Note: the PDK is modified. The flow below ran on ASAP7 with modified .lib files, in which the cells' delays, pin capacitances and power were randomly rescaled. The results are therefore not those of the original ASAP7. The other PDK files (.lef, .gds, wire RC) are unchanged.

File: src/rtl/decimator_accum_pkg.sv
// Shared definitions for the multi-channel decimator: mode encodings and a
// constant-foldable log2 helper used to size the phase counter.
package decimator_accum_pkg;

  localparam logic MODE_SAMPLE = 1'b0;
  localparam logic MODE_SUM    = 1'b1;

  function automatic int clog2(input int value);
    int r;
    r = 0;
    for (int i = 0; i < 32; i++) begin
      if ((1 << r) < value) r++;
    end
    return r;
  endfunction

endpackage

File: src/rtl/decimator_phase_ctr.sv
// Run-time-modulus phase counter shared by all lanes; latches factor/mode at group start.
// Zero latency on phase_zero/group_done (combinational on the accepted sample); en=0 freezes all state.
module decimator_phase_ctr
  import decimator_accum_pkg::*;
#(
  parameter int MAX_FACTOR   = 16,
  parameter int FACTOR_WIDTH = $clog2(MAX_FACTOR) + 1
) (
  input  logic                    clk,
  input  logic                    rst,
  input  logic                    en,
  input  logic                    sync,
  input  logic                    data_in_valid,
  input  logic [FACTOR_WIDTH-1:0] factor,
  input  logic                    mode,
  output logic                    phase_zero,
  output logic                    group_done,
  output logic                    mode_eff
);

  localparam int PW = clog2(MAX_FACTOR);
  localparam logic [FACTOR_WIDTH-1:0] ONE   = FACTOR_WIDTH'(1);
  localparam logic [FACTOR_WIDTH-1:0] MAX_F = FACTOR_WIDTH'(MAX_FACTOR);

  logic [PW-1:0]           phase_q, phase_d, phase_eff;
  logic [FACTOR_WIDTH-1:0] factor_q, factor_d, factor_clamped, factor_eff;
  logic                    mode_q, mode_d;
  logic                    accept, start;

  always_comb begin
    accept = en & data_in_valid;
    // A group starts on the first accepted sample at phase 0, or wherever sync lands.
    start  = accept & (sync | (phase_q == '0));

    if (factor == '0)        factor_clamped = ONE;
    else if (factor > MAX_F) factor_clamped = MAX_F;
    else                     factor_clamped = factor;

    factor_eff = start ? factor_clamped : factor_q;
    phase_eff  = start ? '0 : phase_q;
    mode_eff   = start ? mode : mode_q;
    group_done = accept & (FACTOR_WIDTH'(phase_eff) == factor_eff - ONE);
    phase_zero = start;

    phase_d  = phase_q;
    if (accept) phase_d = group_done ? '0 : phase_eff + PW'(1);
    factor_d = start ? factor_clamped : factor_q;
    mode_d   = start ? mode : mode_q;
  end

  always_ff @(posedge clk) begin
    if (rst) begin
      phase_q  <= '0;
      factor_q <= ONE;
      mode_q   <= MODE_SAMPLE;
    end else begin
      phase_q  <= phase_d;
      factor_q <= factor_d;
      mode_q   <= mode_d;
    end
  end

endmodule

File: src/rtl/decimator_accum.sv
// Multi-lane decimator (sample-and-drop or block sum); outputs registered, one cycle after the
// group-completing sample. No backpressure: en=0 stalls every register and suppresses data_valid.
module decimator_accum
  import decimator_accum_pkg::*;
#(
  parameter string ARCHITECTURE = "BEHAVIORAL",
  parameter int    DATA_WIDTH   = 8,
  parameter int    CHANNELS     = 2,
  parameter int    MAX_FACTOR   = 16,
  parameter int    FACTOR_WIDTH = $clog2(MAX_FACTOR) + 1,
  parameter int    OUT_WIDTH    = DATA_WIDTH + $clog2(MAX_FACTOR)
) (
  input  logic                           clk,
  input  logic                           rst,
  input  logic                           en,
  input  logic                           mode,
  input  logic [FACTOR_WIDTH-1:0]        factor,
  input  logic                           sync,
  input  logic                           data_in_valid,
  input  logic [CHANNELS*DATA_WIDTH-1:0] data_in,
  output logic                           data_valid,
  output logic [CHANNELS*OUT_WIDTH-1:0]  data_out
);

  logic accept, phase_zero, group_done, mode_eff;
  logic data_valid_q;

  assign accept = en & data_in_valid;

  decimator_phase_ctr #(
    .MAX_FACTOR   (MAX_FACTOR),
    .FACTOR_WIDTH (FACTOR_WIDTH)
  ) u_phase_ctr (
    .clk           (clk),
    .rst           (rst),
    .en            (en),
    .sync          (sync),
    .data_in_valid (data_in_valid),
    .factor        (factor),
    .mode          (mode),
    .phase_zero    (phase_zero),
    .group_done    (group_done),
    .mode_eff      (mode_eff)
  );

  always_ff @(posedge clk) begin
    if (rst) data_valid_q <= 1'b0;
    else     data_valid_q <= group_done;
  end

  assign data_valid = data_valid_q;

  if (ARCHITECTURE == "BEHAVIORAL") begin : g_behavioral
    for (genvar c = 0; c < CHANNELS; c++) begin : g_lane
      logic [OUT_WIDTH-1:0] sample_ext, acc_q, acc_d, out_q, out_d;

      // In sample mode the accumulator simply holds the phase-0 sample for the group.
      always_comb begin
        sample_ext = OUT_WIDTH'(data_in[c*DATA_WIDTH +: DATA_WIDTH]);
        acc_d      = acc_q;
        if (phase_zero)                            acc_d = sample_ext;
        else if (accept && (mode_eff == MODE_SUM)) acc_d = acc_q + sample_ext;
        out_d = group_done ? acc_d : out_q;
      end

      always_ff @(posedge clk) begin
        if (rst) begin
          acc_q <= '0;
          out_q <= '0;
        end else begin
          acc_q <= acc_d;
          out_q <= out_d;
        end
      end

      assign data_out[c*OUT_WIDTH +: OUT_WIDTH] = out_q;
    end
  end else begin : g_unsupported
    assign data_out = '0;
  end

endmodule

File: config.mk
export PLATFORM = asap7
export DESIGN_NAME = decimator_accum
export DESIGN_NICKNAME = d
export VERILOG_FILES = /design/src/rtl/decimator_accum_pkg.sv /design/src/rtl/decimator_phase_ctr.sv /design/src/rtl/decimator_accum.sv
export SDC_FILE = /design/constraint.sdc
export NUM_CORES = 1
export LEC_CHECK = 0
export ABC_AREA = 1
export BUFFER_PORTS_ARGS = -buffer_cell BUFx2_ASAP7_75t_R
export CORE_MARGIN = 3
export CORE_UTILIZATION = 60
export CORNER = WC
export DETAILED_ROUTE_END_ITERATION = 16
export PLACE_DENSITY = 0.83
export SYNTH_ARGS = -nofsm -noshare
export SYNTH_HDL_FRONTEND = slang
export SYNTH_SLANG_ARGS = --single-unit
export WC_NLDM_LIB_FILES = /design/modified/asap7sc7p5t_AO_RVT_SS_nldm_211120.lib /design/modified/asap7sc7p5t_INVBUF_RVT_SS_nldm_220122.lib /design/modified/asap7sc7p5t_OA_RVT_SS_nldm_211120.lib /design/modified/asap7sc7p5t_SIMPLE_RVT_SS_nldm_211120.lib /design/modified/asap7sc7p5t_SEQ_RVT_SS_nldm_220123.lib
File: constraint.sdc
# times in ps, capacitances in fF
create_clock -name clk -period 380 [get_ports clk]
set_input_delay 38 -clock clk [delete_from_list [all_inputs] [get_ports clk]]
set_output_delay 38 -clock clk [all_outputs]
set_load 1 [all_outputs]
File: asap7_excerpts/config.mk
# From asap7/config.mk (excerpt)
# The design's config.mk overrides what is set with ?=.
export DONT_USE_CELLS          = *x1p*_ASAP7* *xp*_ASAP7*
export DONT_USE_CELLS          += SDF* ICG*
export PLACE_DENSITY ?= 0.60
export MIN_ROUTING_LAYER       ?= M2
export MIN_CLK_ROUTING_LAYER   ?= M4
export MAX_ROUTING_LAYER       ?= M7
File: asap7_excerpts/tech.lef
# From asap7/lef/asap7_tech_1x_201209.lef (excerpt)
LAYER M1
  TYPE ROUTING ;
  DIRECTION VERTICAL ;
  PITCH 0.036 ;
  WIDTH 0.018 ;
END M1
LAYER M2
  TYPE ROUTING ;
  DIRECTION HORIZONTAL ;
  WIDTH 0.018 ;
  PITCH 0.045 0.036 ;
END M2
LAYER M3
  TYPE ROUTING ;
  DIRECTION VERTICAL ;
  PITCH 0.036 ;
  WIDTH 0.018 ;
END M3
LAYER M4
  TYPE ROUTING ;
  DIRECTION HORIZONTAL ;
  PITCH 0.048 ;
  WIDTH 0.024 ;
END M4
LAYER M5
  TYPE ROUTING ;
  DIRECTION VERTICAL ;
  PITCH 0.048 ;
  WIDTH 0.024 ;
END M5
LAYER M6
  TYPE ROUTING ;
  DIRECTION HORIZONTAL ;
  PITCH 0.064 ;
  WIDTH 0.032 ;
END M6
LAYER M7
  TYPE ROUTING ;
  DIRECTION VERTICAL ;
  PITCH 0.064 ;
  WIDTH 0.032 ;
  TYPE ROUTING ;
  DIRECTION VERTICAL ;
END M7
# From asap7/lef/asap7sc7p5t_28_R_1x_220121a.lef (excerpt)
SITE asap7sc7p5t
  CLASS CORE ;
  SIZE 0.054 BY 0.270 ;
END asap7sc7p5t
File: asap7_excerpts/setRC.tcl
# From asap7/setRC.tcl (excerpt)
# Resistance in kohm and capacitance in fF, per um of wire. Final timing uses extracted values instead.
set_layer_rc -layer M2 -resistance 4.62311E-02 -capacitance 1.84542E-01
set_layer_rc -layer M3 -resistance 3.63251E-02 -capacitance 1.53955E-01
set_layer_rc -layer M4 -resistance 2.03083E-02 -capacitance 1.89434E-01
set_layer_rc -layer M5 -resistance 1.93005E-02 -capacitance 1.71593E-01
set_layer_rc -layer M6 -resistance 1.18619E-02 -capacitance 1.76146E-01
set_layer_rc -layer M7 -resistance 1.25311E-02 -capacitance 1.47030E-01
set_wire_rc -signal -resistance 3.23151E-02 -capacitance 1.73323E-01
set_wire_rc -clock -resistance 5.13971E-02 -capacitance 1.44549E-01
File: asap7_excerpts/modified/cells.lib
/* Modified .lib (not the original ASAP7 values) */
/* Excerpt of the modified library that the flow read. Cells: for some kinds of gate, the type with
   the most total area after synthesis (run 1). Some cells of the worst setup path after synthesis
   (run 1) are included. Delay tables are given for some arcs of that path, cut to the rows and
   columns near its slews and loads. Of an arc's conditions, only those that set its delay on the
   path are kept. Further tables are examples, with their first few index points only. Units and
   nominal conditions, the same in each file, are given once. Other cells, attributes and tables are
   omitted. */
/* /design/modified/asap7sc7p5t_AO_RVT_SS_nldm_211120.lib (modified) */
library (asap7sc7p5t_AO_RVT_SS_nldm_211120) {
  delay_model : table_lookup;
  capacitive_load_unit (1,ff);
  leakage_power_unit : "1pW";
  time_unit : "1ps";
  voltage_unit : "1V";
  input_threshold_pct_fall : 50;
  input_threshold_pct_rise : 50;
  nom_voltage : 0.63;
  output_threshold_pct_fall : 50;
  output_threshold_pct_rise : 50;
  slew_lower_threshold_pct_fall : 10;
  slew_lower_threshold_pct_rise : 10;
  slew_upper_threshold_pct_fall : 90;
  slew_upper_threshold_pct_rise : 90;
  lu_table_template (delay_template_7x7_x1) {
    variable_1 : input_net_transition;
    variable_2 : total_output_net_capacitance;
  }
  cell (AOI21x1_ASAP7_75t_R) {
    area : 0.11664;
    leakage_power () {
      value : 1248.05;
    }
    pin (Y) {
      direction : output;
      function : "(!A1 * !B) + (!A2 * !B)";
      max_capacitance : 23.04;
      timing () {
        related_pin : "A2";
        timing_sense : negative_unate;
        timing_type : combinational;
        cell_rise (delay_template_7x7_x1) {
          index_1 ("10, 20, 40");
          index_2 ("0.36, 0.72, 1.44");
          values ( \
            "9.17895, 10.7278, 13.779", \
            "10.8398, 12.4226, 15.473", \
            "13.1745, 15.0758, 18.6102" \
          );
        }
      }
    }
    pin (A1) {
      direction : input;
      capacitance : 1.18387;
    }
    pin (A2) {
      direction : input;
      capacitance : 1.01815;
    }
    pin (B) {
      direction : input;
      capacitance : 1.2263;
    }
  }
}
/* /design/modified/asap7sc7p5t_INVBUF_RVT_SS_nldm_220122.lib (modified) */
library (asap7sc7p5t_INVBUF_RVT_SS_nldm_211120) {
  lu_table_template (delay_template_7x7_x1) {
    variable_1 : input_net_transition;
    variable_2 : total_output_net_capacitance;
  }
  cell (BUFx2_ASAP7_75t_R) {
    area : 0.0729;
    leakage_power () {
      value : 754.36;
    }
    pin (Y) {
      direction : output;
      function : "A";
      max_capacitance : 92.16;
      timing () {
        related_pin : "A";
        timing_sense : positive_unate;
        timing_type : combinational;
        cell_rise (delay_template_7x7_x1) {
          index_1 ("5, 10");
          index_2 ("1.44, 2.88, 5.76");
          values ( \
            "13.4239, 16.3376, 21.651", \
            "14.4673, 17.3941, 22.6527" \
          );
        }
      }
    }
    pin (A) {
      direction : input;
      capacitance : 0.41533;
    }
  }
  cell (INVx1_ASAP7_75t_R) {
    area : 0.04374;
    leakage_power () {
      value : 325.293;
    }
    pin (Y) {
      direction : output;
      function : "!A";
      max_capacitance : 46.08;
      timing () {
        related_pin : "A";
        timing_sense : negative_unate;
        timing_type : combinational;
        cell_rise (delay_template_7x7_x1) {
          index_1 ("10, 20, 40, 80");
          index_2 ("0.72, 1.44, 2.88, 5.76");
          values ( \
            "10.652, 14.9468, 23.3789, 40.1315", \
            "13.8411, 18.2262, 26.6772, 43.4101", \
            "18.3526, 24.4118, 33.5843, 50.3656", \
            "24.3242, 32.7614, 45.4308, 64.19" \
          );
        }
      }
    }
    pin (A) {
      direction : input;
      capacitance : 0.723457;
    }
  }
}
/* /design/modified/asap7sc7p5t_OA_RVT_SS_nldm_211120.lib (modified) */
library (asap7sc7p5t_OA_RVT_SS_nldm_211120) {
  lu_table_template (delay_template_7x7_x1) {
    variable_1 : input_net_transition;
    variable_2 : total_output_net_capacitance;
  }
  power_lut_template (power_template_7x7_x1) {
    variable_1 : input_transition_time;
    variable_2 : total_output_net_capacitance;
  }
  cell (OAI21x1_ASAP7_75t_R) {
    area : 0.11664;
    leakage_power () {
      value : 1412.82;
    }
    pin (Y) {
      direction : output;
      function : "(!A1 * !A2) + (!B)";
      max_capacitance : 46.08;
      timing () {
        related_pin : "A2";
        timing_sense : negative_unate;
        timing_type : combinational;
        cell_fall (delay_template_7x7_x1) {
          index_1 ("5, 10, 20");
          index_2 ("0.72, 1.44");
          values ( \
            "5.58307, 7.20982", \
            "6.30253, 7.93443", \
            "7.60946, 9.3075" \
          );
        }
      }
      internal_power () {
        related_pin : "B";
        when : "(!A1 * A2)";
        rise_power (power_template_7x7_x1) {
          index_1 ("5, 10, 20");
          index_2 ("0.72, 1.44");
          values ( \
            "0.377454, 0.382177", \
            "0.370745, 0.375457", \
            "0.361697, 0.368045" \
          );
        }
      }
    }
    pin (A1) {
      direction : input;
      capacitance : 0.884286;
    }
    pin (A2) {
      direction : input;
      capacitance : 0.751956;
    }
    pin (B) {
      direction : input;
      capacitance : 1.0041;
    }
  }
}
/* /design/modified/asap7sc7p5t_SIMPLE_RVT_SS_nldm_211120.lib (modified) */
library (asap7sc7p5t_SIMPLE_RVT_SS_nldm_211120) {
  lu_table_template (delay_template_7x7_x1) {
    variable_1 : input_net_transition;
    variable_2 : total_output_net_capacitance;
  }
  power_lut_template (power_template_7x7_x1) {
    variable_1 : input_transition_time;
    variable_2 : total_output_net_capacitance;
  }
  cell (AND2x2_ASAP7_75t_R) {
    area : 0.08748;
    leakage_power () {
      value : 1851.94;
    }
    pin (Y) {
      direction : output;
      function : "(A * B)";
      max_capacitance : 92.16;
    }
    pin (A) {
      direction : input;
      capacitance : 0.393796;
    }
    pin (B) {
      direction : input;
      capacitance : 0.431541;
    }
  }
  cell (AND3x1_ASAP7_75t_R) {
    area : 0.08748;
    pin (Y) {
      direction : output;
      function : "(A * B * C)";
      max_capacitance : 46.08;
      timing () {
        related_pin : "C";
        timing_sense : positive_unate;
        timing_type : combinational;
        cell_rise (delay_template_7x7_x1) {
          index_1 ("10, 20, 40");
          index_2 ("0.72, 1.44, 2.88");
          values ( \
            "21.5819, 25.1793, 31.4298", \
            "22.8496, 26.4304, 32.6783", \
            "25.1526, 28.7473, 34.9824" \
          );
        }
      }
    }
    pin (A) {
      direction : input;
      capacitance : 0.482828;
    }
    pin (B) {
      direction : input;
      capacitance : 0.449797;
    }
    pin (C) {
      direction : input;
      capacitance : 0.449102;
    }
  }
  cell (FAx1_ASAP7_75t_R) {
    area : 0.20412;
    leakage_power () {
      value : 2040.59;
    }
    pin (CON) {
      direction : output;
      function : "(!A * !B) + (!A * !CI) + (!B * !CI)";
      max_capacitance : 46.08;
      timing () {
        related_pin : "B";
        timing_sense : negative_unate;
        timing_type : combinational;
        when : "(A * !CI)";
        cell_fall (delay_template_7x7_x1) {
          index_1 ("20, 40");
          index_2 ("0.72, 1.44, 2.88, 5.76");
          values ( \
            "23.3729, 29.0654, 40.0429, 61.8445", \
            "29.116, 34.8817, 45.9815, 67.5059" \
          );
        }
      }
    }
    pin (SN) {
      direction : output;
      function : "(A * B * !CI) + (A * !B * CI) + (!A * B * CI) + (!A * !B * !CI)";
      max_capacitance : 46.08;
    }
    pin (A) {
      direction : input;
      capacitance : 1.91682;
    }
    pin (B) {
      direction : input;
      capacitance : 2.09734;
    }
    pin (CI) {
      direction : input;
      capacitance : 1.59155;
    }
  }
  cell (NAND3x1_ASAP7_75t_R) {
    area : 0.16038;
    leakage_power () {
      value : 709.709;
    }
    pin (Y) {
      direction : output;
      function : "(!A) + (!B) + (!C)";
      max_capacitance : 46.08;
      timing () {
        related_pin : "C";
        timing_sense : negative_unate;
        timing_type : combinational;
        cell_fall (delay_template_7x7_x1) {
          index_1 ("20, 40");
          index_2 ("0.72, 1.44, 2.88");
          values ( \
            "10.7623, 12.8481, 16.9083", \
            "12.9403, 15.2959, 19.6578" \
          );
        }
      }
      internal_power () {
        related_pin : "C";
        rise_power (power_template_7x7_x1) {
          index_1 ("5, 10, 20");
          index_2 ("0.72, 1.44, 2.88");
          values ( \
            "0.556129, 0.556654, 0.557068", \
            "0.551134, 0.551572, 0.552617", \
            "0.540397, 0.543348, 0.541999" \
          );
        }
      }
    }
    pin (A) {
      direction : input;
      capacitance : 1.01245;
    }
    pin (B) {
      direction : input;
      capacitance : 0.983732;
    }
    pin (C) {
      direction : input;
      capacitance : 0.940195;
    }
  }
  cell (NOR2x1_ASAP7_75t_R) {
    area : 0.08748;
    leakage_power () {
      value : 811.518;
    }
    pin (Y) {
      direction : output;
      function : "(!A * !B)";
      max_capacitance : 46.08;
      timing () {
        related_pin : "A";
        timing_sense : negative_unate;
        timing_type : combinational;
        cell_rise (delay_template_7x7_x1) {
          index_1 ("5, 10");
          index_2 ("0.72, 1.44, 2.88");
          values ( \
            "10.8769, 14.5039, 21.6789", \
            "12.1499, 15.8039, 23.0084" \
          );
        }
      }
    }
    pin (A) {
      direction : input;
      capacitance : 1.04363;
    }
    pin (B) {
      direction : input;
      capacitance : 1.06078;
    }
  }
  cell (OR2x2_ASAP7_75t_R) {
    area : 0.08748;
    leakage_power () {
      value : 899.933;
    }
    pin (Y) {
      direction : output;
      function : "(A) + (B)";
      max_capacitance : 92.16;
      timing () {
        related_pin : "A";
        timing_sense : positive_unate;
        timing_type : combinational;
        cell_rise (delay_template_7x7_x1) {
          index_1 ("5, 10, 20");
          index_2 ("1.44, 2.88");
          values ( \
            "14.0475, 16.9049", \
            "15.0615, 17.9162", \
            "16.9829, 19.8303" \
          );
        }
      }
    }
    pin (A) {
      direction : input;
      capacitance : 0.510877;
    }
    pin (B) {
      direction : input;
      capacitance : 0.525767;
    }
  }
  cell (XOR2x2_ASAP7_75t_R) {
    area : 0.16038;
    leakage_power () {
      value : 1711.6;
    }
    pin (Y) {
      direction : output;
      function : "(A * !B) + (!A * B)";
      max_capacitance : 92.16;
      timing () {
        related_pin : "A";
        timing_sense : negative_unate;
        timing_type : combinational;
        when : "B";
        cell_rise (delay_template_7x7_x1) {
          index_1 ("10, 20");
          index_2 ("1.44, 2.88, 5.76");
          values ( \
            "48.2037, 54.0249, 64.1537", \
            "51.462, 57.3363, 67.4661" \
          );
        }
      }
    }
    pin (A) {
      direction : input;
      capacitance : 0.686277;
    }
    pin (B) {
      direction : input;
      capacitance : 0.729936;
    }
  }
}
/* /design/modified/asap7sc7p5t_SEQ_RVT_SS_nldm_220123.lib (modified) */
library (asap7sc7p5t_SEQ_RVT_SS_nldm_220123) {
  lu_table_template (delay_template_7x7) {
    variable_1 : input_net_transition;
    variable_2 : total_output_net_capacitance;
  }
  power_lut_template (passive_power_template_7x1) {
    variable_1 : input_transition_time;
  }
  cell (DFFHQNx1_ASAP7_75t_R) {
    area : 0.2916;
    leakage_power () {
      value : 2550.07;
    }
    pin (QN) {
      direction : output;
      function : "IQN";
      max_capacitance : 46.08;
      timing () {
        related_pin : "CLK";
        timing_sense : non_unate;
        timing_type : rising_edge;
        cell_fall (delay_template_7x7) {
          index_1 ("5, 10");
          index_2 ("0.72, 1.44, 2.88, 5.76");
          values ( \
            "57.9124, 64.8913, 75.8767, 91.87", \
            "59.4352, 66.4105, 77.4069, 93.4046" \
          );
        }
      }
    }
    pin (CLK) {
      direction : input;
      capacitance : 0.388575;
      internal_power () {
        when : "(!D * !QN)";
        fall_power (passive_power_template_7x1) {
          index_1 ("5, 10, 20");
          values ( \
            "0.649875, 0.646847, 0.640947" \
          );
        }
      }
    }
    pin (D) {
      direction : input;
      capacitance : 0.456512;
    }
    ff (IQN,IQNN) {
      clocked_on : "CLK";
      next_state : "!D";
    }
  }
}
(results with the modified .lib)
-- Word level (Yosys, flattened, before mapping)
Index checks and enable logic that the tools add are counted.
- $add $sub $neg: 4
- order comparisons: 1
- equality and inequality tests: 1
- multiplexer cells: 10
- bitwise operators: 4
- reductions and logical operators: 3
- operators with widths (kind ; count):
    2-to-1 mux 12 bit ; 4
    adder 12 x 8 -> 12 bit ; 2
    2-to-1 mux 5 bit ; 3
    2-to-1 mux 4 bit ; 2
    == test 4 x 5 -> 1 bit ; 1
    greater-than comparator 5 bit, second input constant ; 1
    logical NOT 5 bit ; 1
    subtractor 5 x 1 -> 5 bit, second input constant ; 1
    adder 4 x 1 -> 4 bit, second input constant ; 1
    logical NOT 4 bit ; 1
    bitwise AND 1 bit ; 3
    logical AND 1 bit ; 1
    2-to-1 mux 1 bit ; 1
    bitwise OR 1 bit ; 1
- register bits after elaboration: 59
- input bits: 27
- word-level logic and storage cells: 31

-- Depth between registers and ports, before layout
Gate-level depths: netlist (run 1).
- word-level depth: 8
- gate-level depth with buffers: 14
- mapped depth without buffers: 14

-- Hierarchy
From an unflattened synthesis (run 1), not the netlist that was laid out.
- cell total of the unflattened synthesis: 560
- area total of the unflattened synthesis: 64.794 um2
- by module, submodules not included (module ; instances ; cells an instance ; area each (um2) ; seq. area each (um2)):
    decimator_accum ; 1 ; 439 ; 50.695 ; 14.288
    decimator_phase_ctr ; 1 ; 121 ; 14.099 ; 2.916

-- Worst setup path before layout (run 1)
OpenSTA, ideal clock, no wires.
- path kind: register to register
- start: register g_behavioral.g_lane[1].acc_q[1]
- end: register g_behavioral.g_lane[1].out_q[5]
- library setup time: 24.5 ps
- arrival: 328.9 ps
- setup slack: 26.6 ps
- stages on the path, launching flop included: 13
- path buffers: 0
- clock period less this slack: 353.4 ps
- path through: DFFHQNx1 -> INVx1 -> FAx1 -> INVx1 -> FAx1 -> INVx1 -> AND3x1 -> OAI21x1 -> XOR2x2 -> NAND2x1 -> AOI21x1 -> NAND3x1 -> AOI21x1
- longest elaborated chain between the ends: 3
- RTL lines (item ; RTL line ; RTL):
    start, declared ; decimator_accum.sv:55 ; logic [OUT_WIDTH-1:0] sample_ext, acc_q, acc_d, out_q, out_d;
    start signal, assigned ; decimator_accum.sv:68 ; acc_q <= '0;
    start signal, assigned ; decimator_accum.sv:71 ; acc_q <= acc_d;
    adder 12 x 8 -> 12 bit ; decimator_accum.sv:62 ; else if (accept && (mode_eff == MODE_SUM)) acc_d = acc_q + sample_ext;
    2-to-1 mux 12 bit ; decimator_accum.sv:62 ;
    2-to-1 mux 12 bit ; decimator_accum.sv:61 ; if (phase_zero) acc_d = sample_ext;
    end signal, assigned ; decimator_accum.sv:72 ; out_q <= out_d;
    end, declared ; decimator_accum.sv:55 ;
Every way passes these cells.
A chain may end at the register's enable or synchronous reset.

-- Worst setup path in the final report (run 1)
Same ends and word-level chain as after synthesis.

-- The excerpt's cells in the synthesized netlist (run 1)
- instances and area (cell type ; count ; area (um2)):
    DFFHQNx1 ; 59 ; 17.204
    OAI21x1 ; 68 ; 7.932
    NAND3x1 ; 34 ; 5.453
    AND2x2 ; 58 ; 5.074
    AOI21x1 ; 39 ; 4.549
    INVx1 ; 70 ; 3.062
    NOR2x1 ; 23 ; 2.012
    BUFx2 ; 18 ; 1.312
    AND3x1 ; 13 ; 1.137
    XOR2x2 ; 6 ; 0.962
    OR2x2 ; 10 ; 0.875
    FAx1 ; 4 ; 0.816
    types not in the excerpt (17) ; 123 ; 12.393
    total ; 525 ; 62.781

-- Cell delays on the worst setup path before layout (run 1)
OpenSTA, ideal clock, no wires.
- path kind: register to register
- launch clock arrival: 0.0 ps
- arc by arc (cell type ; arc ; transitions ; input transition (ps) ; load capacitance (fF) ; cell delay (ps)):
    DFFHQNx1 ; CLK -> QN ; rise -> fall ; 0.0 ; 1.47 ; 63.6
    INVx1 ; A -> Y ; fall -> rise ; 34.0 ; 2.10 ; 26.6
    FAx1 ; B -> CON ; rise -> fall ; 34.6 ; 1.60 ; 34.5
    INVx1 ; A -> Y ; fall -> rise ; 43.7 ; 2.02 ; 29.0
    FAx1 ; CI -> CON ; rise -> fall ; 36.0 ; 1.45 ; 31.8
    INVx1 ; A -> Y ; fall -> rise ; 42.0 ; 1.23 ; 23.0
    AND3x1 ; C -> Y ; rise -> rise ; 26.8 ; 0.75 ; 23.8
    OAI21x1 ; A2 -> Y ; rise -> fall ; 12.8 ; 0.69 ; 6.6
    XOR2x2 ; A -> Y ; fall -> rise ; 10.1 ; 0.78 ; 45.6
    NAND2x1 ; B -> Y ; rise -> fall ; 15.2 ; 1.02 ; 8.9
    AOI21x1 ; A2 -> Y ; fall -> rise ; 11.1 ; 1.37 ; 13.7
    NAND3x1 ; C -> Y ; rise -> fall ; 20.2 ; 1.02 ; 11.6
    AOI21x1 ; A2 -> Y ; fall -> rise ; 13.9 ; 0.46 ; 10.2
- arrival: 328.9 ps
- data required time: 355.5 ps
- setup slack: 26.6 ps

(results with the modified .lib)
==> reports/qor.txt, run 1 <==
Status: complete, no violations
Multi-input combinational cell area: 40.49 µm²
# setup viols final: 0
Post-Route WL: 1.185 mm
Critical R2R Launch: g_behavioral.g_lane[1].acc_q[1]
Post-Syn Area: 62.78 µm²
Top-area cell type share of the netlist area: 0.2740
Antenna Cells: 0
# IOs: 52
Worst vdd ir: 3.301 mV
Sequential Area: 17.20 µm²
Unrepaired setup endpoints after global routing: no
Hold Crit Class: input pin to flip-flop
Cell variety after synth: 29
Slew Limit Headroom: 0.4348
Largest net degree at the start of global routing: 32
Fin. max-slew vios: 0
TritonCTS Buffers: 9
Gpl congestion: 0.5459
Max Cap Viol: 0
First-pass detailed-route iteration total: 2
Crit-path max FO: 2
Final Hold Fails: 0
LEAKAGE: 559.4 nW
Sum of buffers and inverters on the critical path: 3
Antenna viol nets, final: 0
#FFs+latches synth: 59
TNS Setup: 0 ps
Global route overflow: 0
Power density cells: 6487 nW/µm²
H-tree Lvls: 3
Syn Area/Cell: 0.1196 µm²
Synth area leader: DFFHQNx1
Die H: 16.23 µm
Worst setup endpoint: g_behavioral.g_lane[1].out_q[5]
Tightest Pin Transition: 180.9 ps
Adder-Cell Fraction of Synth Area: 0.01510
First-pass GRT wire length: 1.911 mm
Largest family of logic cells by synthesized area: simple AND/OR/NAND/NOR gates
Dominant cells by area after synthesis: DFFHQNx1, OAI21x1, NAND3x1, AND2x2, AOI21x1
Share of cells above drive strength 1: 0.3305
Fin cells: 653
Nets@finish: 607
Initial Util: 0.6362
CP arrival: 390 ps
Simple-gate area share of the yosys netlist: 0.3242
Fmax: 2758 MHz
Reg2reg end: g_behavioral.g_lane[1].out_q[5]
Die area: 263.4 µm²
Most used cell, CP: INVx1
Wire per inst: 1.815 µm
FILL cells: 534
Area share of xor/xnor cells in the synthesized design: 0.02555
CP endpoint kind: flip-flop
Horiz. Die Dim: 16.23 µm
Complex-gate fraction of the synthesized area: 0.2801
Most frequent cell after synthesis: INVx1
# hold bufs at CTS: 0
# Post-CTS Setup Buffers: 0
Overall Global Routing Usage: 0.05461
Clock skew: 4.710 ps
I/O Buffers: 51
Rows: 36
CTS tree: built
Fin crit share: 0.9542
Ys async rst share: 0
Yosys warns: 1
Routed vias/inst: 6.642
Layout overhead on the synthesized area: 10.36%
Worst EP required: 407 ps
Vias in the first global route: 4059
Clock transition at the registers of the reported paths: 25 ps
Critical path launch point: g_behavioral.g_lane[1].acc_q[1]
Worst R2R Setup Slack: 17 ps
Root buffer cell: BUFx2
Cell family with most CP delay: buffers and inverters
Clk buf depth: 2
Iter 0 DRT Violations: 45
Mapped Nets: 556
Seq/Total Area, Yosys: 0.2740
Post-DP HPWL: 974 µm
Post-placement cell count: 636
Slowest CP cell: DFFHQNx1
Reg2Reg Depth: 12
CTS resizes: 0
CP Class: flip-flop to flip-flop
Worst path depth: 12
Startpoint types: flip-flop
Max incr delay on CP: 74 ps
Core Box Area: 98.68 µm²
TritonCTS sink count: 59
Top FF cell, synth: DFFHQNx1
Routed via count: 4337
CP cell instances: INVx1 > FAx1 > INVx1 > FAx1 > INVx1 > AND3x1 > OAI21x1 > XOR2x2 > NAND2x1 > AOI21x1 > NAND3x1 > AOI21x1
Top post-synthesis cells by count: INVx1, OAI21x1, DFFHQNx1
Tmin final: 362.6 ps
Drc violations: 0
Gate Count Post-Synth: 525
Later-pin clock latency in the skew report: 45 ps
## power by group
| group | total (mW) | switching [mW] | internal, mW |
|---|---|---|---|
| combinational | 0.130 | 0.0618 | 0.0679 |
| sequential | 0.226 | 0.00451 | 0.221 |
| clock | 0.0932 | 0.0500 | 0.0432 |
| total | 0.449 | 0.116 | 0.333 |
## per-layer routing
metal	wire, µm	global-route usage
M5	50	0.01926
M2	516	0.1335
M4	110	0.01897
M7	0	0
M3	507	0.09504
M6	0	0
## cell families after synthesis
group | Yosys count
and+or+nand+nor | 200
AOI/OAI and AO/OA | 154
buffers and inverters | 97
DFF | 59
xor gates and xnor gates | 10
adders and majority gates | 5
## state kept, by name, indices dropped and copies added, names as in the netlist
signal / count
u_phase_ctr.phase_q: 4
g_behavioral.g_lane.out_q: 24
u_phase_ctr.factor_q: 5
data_valid: 1
u_phase_ctr.mode_q: 1
g_behavioral.g_lane.acc_q: 24
## worst min path at each step
stage	start	slack, ps	end	depth (start not counted)
6_report	data_in_valid	15	u_phase_ctr.phase_q[1]	3
4_1_cts	data_in_valid	14	u_phase_ctr.phase_q[1]	3
3_3_place_gp	data_in_valid	66	u_phase_ctr.phase_q[1]	3
3_5_place_dp	data_in_valid	67	u_phase_ctr.phase_q[1]	3
2_1_floorplan	data_in_valid	49	u_phase_ctr.phase_q[3]	2
5_1_grt	data_in_valid	11	u_phase_ctr.phase_q[1]	3
## cell usage in the layout, fill, tap and decap left out, drive strengths merged
master,instances
OAI21,68
AOI21,39
OA21,22
XNOR2,4
AO22,2
MAJ,1
DFFHQN,59
BUF,76
OR2,10
FA,4
NAND2,54
AND2,59
OAI22,6
OR3,3
INV,77
NAND3,34
AOI22,2
NOR2,25
XOR2,6
AND4,2
AND3,13
OA22,2
AO21,13
## per-stage QoR
stage | setup WS, ps | cell area (µm²) | total power, mW | hold slack [ps] | utilization
floorplan | 26.61 | 62.78 | 0.3457 | 49.35 | -
global placement | 18.19 | 67.99 | 0.3610 | 66.29 | 0.6890
detailed placement | 8.879 | 67.99 | 0.3629 | 66.74 | 0.6890
CTS | 8.341 | 69.20 | 0.4496 | 13.58 | 0.7012
global route | 2.496 | 69.28 | 0.4602 | 11.35 | 0.7021
finish | 17.39 | 69.28 | 0.4494 | 15.33 | 0.7021
## worst min-delay path, delay by kind of cell
family | cells | cell delay [ps]
AOI/OAI and AO/OA | 2 | 27
buffers and inverters | 1 | 14
## cell type report
type,count,share of cell area
Sequential cell,59,0.2483
Inverter,73,0.04693
Clock inverter,4,0.003577
Timing Repair Buffer,64,0.07260
Clock buffer,12,0.01389
Tap cell,72,0.03030
Multi-Input combinational cell,369,0.5844
(Power assumes the default switching activity.)
==> inputs of run 2 (changes only) <==
Settings changed: CORE_UTILIZATION 60 to 30, PLACE_DENSITY 0.83 to unset.
(results with the modified .lib)
==> reports/qor.txt, run 2 (synthesis gave the netlist of run 1 again) <==
Status: complete, no violations
Design Area, Final: 70.92 µm²
Final core utilization: 0.3503
Later-pin clock latency in the skew report: 46 ps
Overall Global Routing Usage: 0.04002
Antenna viol nets, final: 0
Worst vdd ir: 1.882 mV
Fin cells: 689
Dpl cell area: 69.36 µm²
TNS Setup: 0 ps
Unrepaired setup endpoints after global routing: no
Global route overflow: 0
I/O Buffers: 51
Drc violations: 0
Post-DP HPWL: 1.055 mm
Routed vias/inst: 6.366
Fin. max-slew vios: 0
Die area: 418.9 µm²
Fmax: 2790 MHz
Layout overhead on the synthesized area: 12.96%
LEAKAGE: 567.7 nW
Critical R2R Launch: g_behavioral.g_lane[1].acc_q[0]
Core Box Area: 202.4 µm²
First-pass detailed-route iteration total: 4
Antenna Cells: 0
Wire per inst: 1.975 µm
Post-placement cell count: 671
Highest-count cells in the layout ignoring fill and taps: INVx1, OAI21x1, DFFHQNx1
Worst EP required: 408 ps
Reg2reg end: g_behavioral.g_lane[1].out_q[5]
H-tree Lvls: 3
Tightest Pin Transition: 108.5 ps
Top flop regs: g_behavioral.g_lane.acc_q: 24 flops, g_behavioral.g_lane.out_q: 24 flops, u_phase_ctr.factor_q: 5 flops
Tmin final: 358.4 ps
Startpoint types: flip-flop
# hold bufs at CTS: 0
Root buffer cell: BUFx4
Initial Util: 0.3101
Hold Crit Class: input pin to flip-flop
CP Class: flip-flop to flip-flop
Rows: 52
Critical path launch point: g_behavioral.g_lane[1].acc_q[0]
Hold Path Stages: 2
Die H: 20.47 µm
FILL cells: 971
CTS tree: built
Horiz. Die Dim: 20.47 µm
Clock transition at the registers of the reported paths: 17 ps
Largest net degree at the start of global routing: 30
Slew Limit Headroom: 0.6608
Routed via count: 4386
Nets@finish: 611
Clock skew: 3.040 ps
CTS resizes: 0
WHS: 6.306 ps
Worst setup endpoint: g_behavioral.g_lane[1].out_q[5]
CP arrival: 387 ps
First-pass GRT wire length: 2.152 mm
Fin crit share: 0.9432
# setup viols final: 0
Post-Route WL: 1.361 mm
Vias in the first global route: 4209
CP endpoint kind: flip-flop
Power density cells: 6612 nW/µm²
Share of cells above drive strength 1: 0.3350
TritonCTS Buffers: 9
# Post-CTS Setup Buffers: 0
Crit-path max FO: 2
# IOs: 52
Most common cell after layout, fill and taps aside: INVx1
Final Hold Fails: 0
Reg2Reg Depth: 14
Clk buf depth: 2
TritonCTS sink count: 59
Max Cap Viol: 0
Iter 0 DRT Violations: 45
Worst R2R Setup Slack: 22 ps
Gpl congestion: 0.5338
==> run 2: cell type report <==
cell class              count  area [µm²]  share of cell area
well taps                 104       3.033             0.04276
repair buffers             68       5.555             0.07833
multi-input cells         369       40.49              0.5709
inverters                  73       3.251             0.04585
flip-flops and latches     59       17.20              0.2426
clock inverters             5      0.3208            0.004523
clock buffers              11       1.064             0.01501
==> run 2: stage by stage <==
step	setup WS [ps]	total power, mW
after floorplan	26.61	0.3457
after global placement	16.52	0.3647
after detailed placement	11.09	0.3656
after CTS	12.93	0.4709
after global routing	1.552	0.4822
final	21.57	0.4689
==> run 2: where the power goes <==
group / switching (mW) / internal (mW) / total, mW
Combinational: 0.0630 / 0.0696 / 0.133
Clock: 0.0510 / 0.0575 / 0.109
Sequential: 0.00428 / 0.223 / 0.227
Total: 0.118 / 0.350 / 0.469
==> run 2: routing by layer <==
layer	routed length (µm)	vias up	global-route usage
M1	-	1804	-
M2	529	2359	0.08438
M3	616	180	0.07396
M4	121	43	0.01742
M5	93	0	0.02041
M6	0	0	0
M7	0	-	0
==> run 2: worst min path at each step <==
stage	from	endpoint	slack [ps]
floorplan	data_in_valid	u_phase_ctr.phase_q[3]	49
global placement	rst	u_phase_ctr.phase_q[1]	56
detailed placement	rst	u_phase_ctr.phase_q[0]	56
CTS	rst	u_phase_ctr.phase_q[0]	5
global route	rst	u_phase_ctr.phase_q[0]	4
finish	rst	u_phase_ctr.phase_q[0]	6
==> run 2: worst max-delay path, cell delays in order, from the launching register on <==
cell	delay, ps
DFFHQNx1	63
INVx1	14
AND2x2	21
FAx1	40
INVx1	18
BUFx3	18
FAx1	36
INVx1	25
AND3x1	19
OAI21x1	8
XOR2x2	31
NAND2x1	9
AOI21x1	14
NAND3x1	12
AOI21x1	11
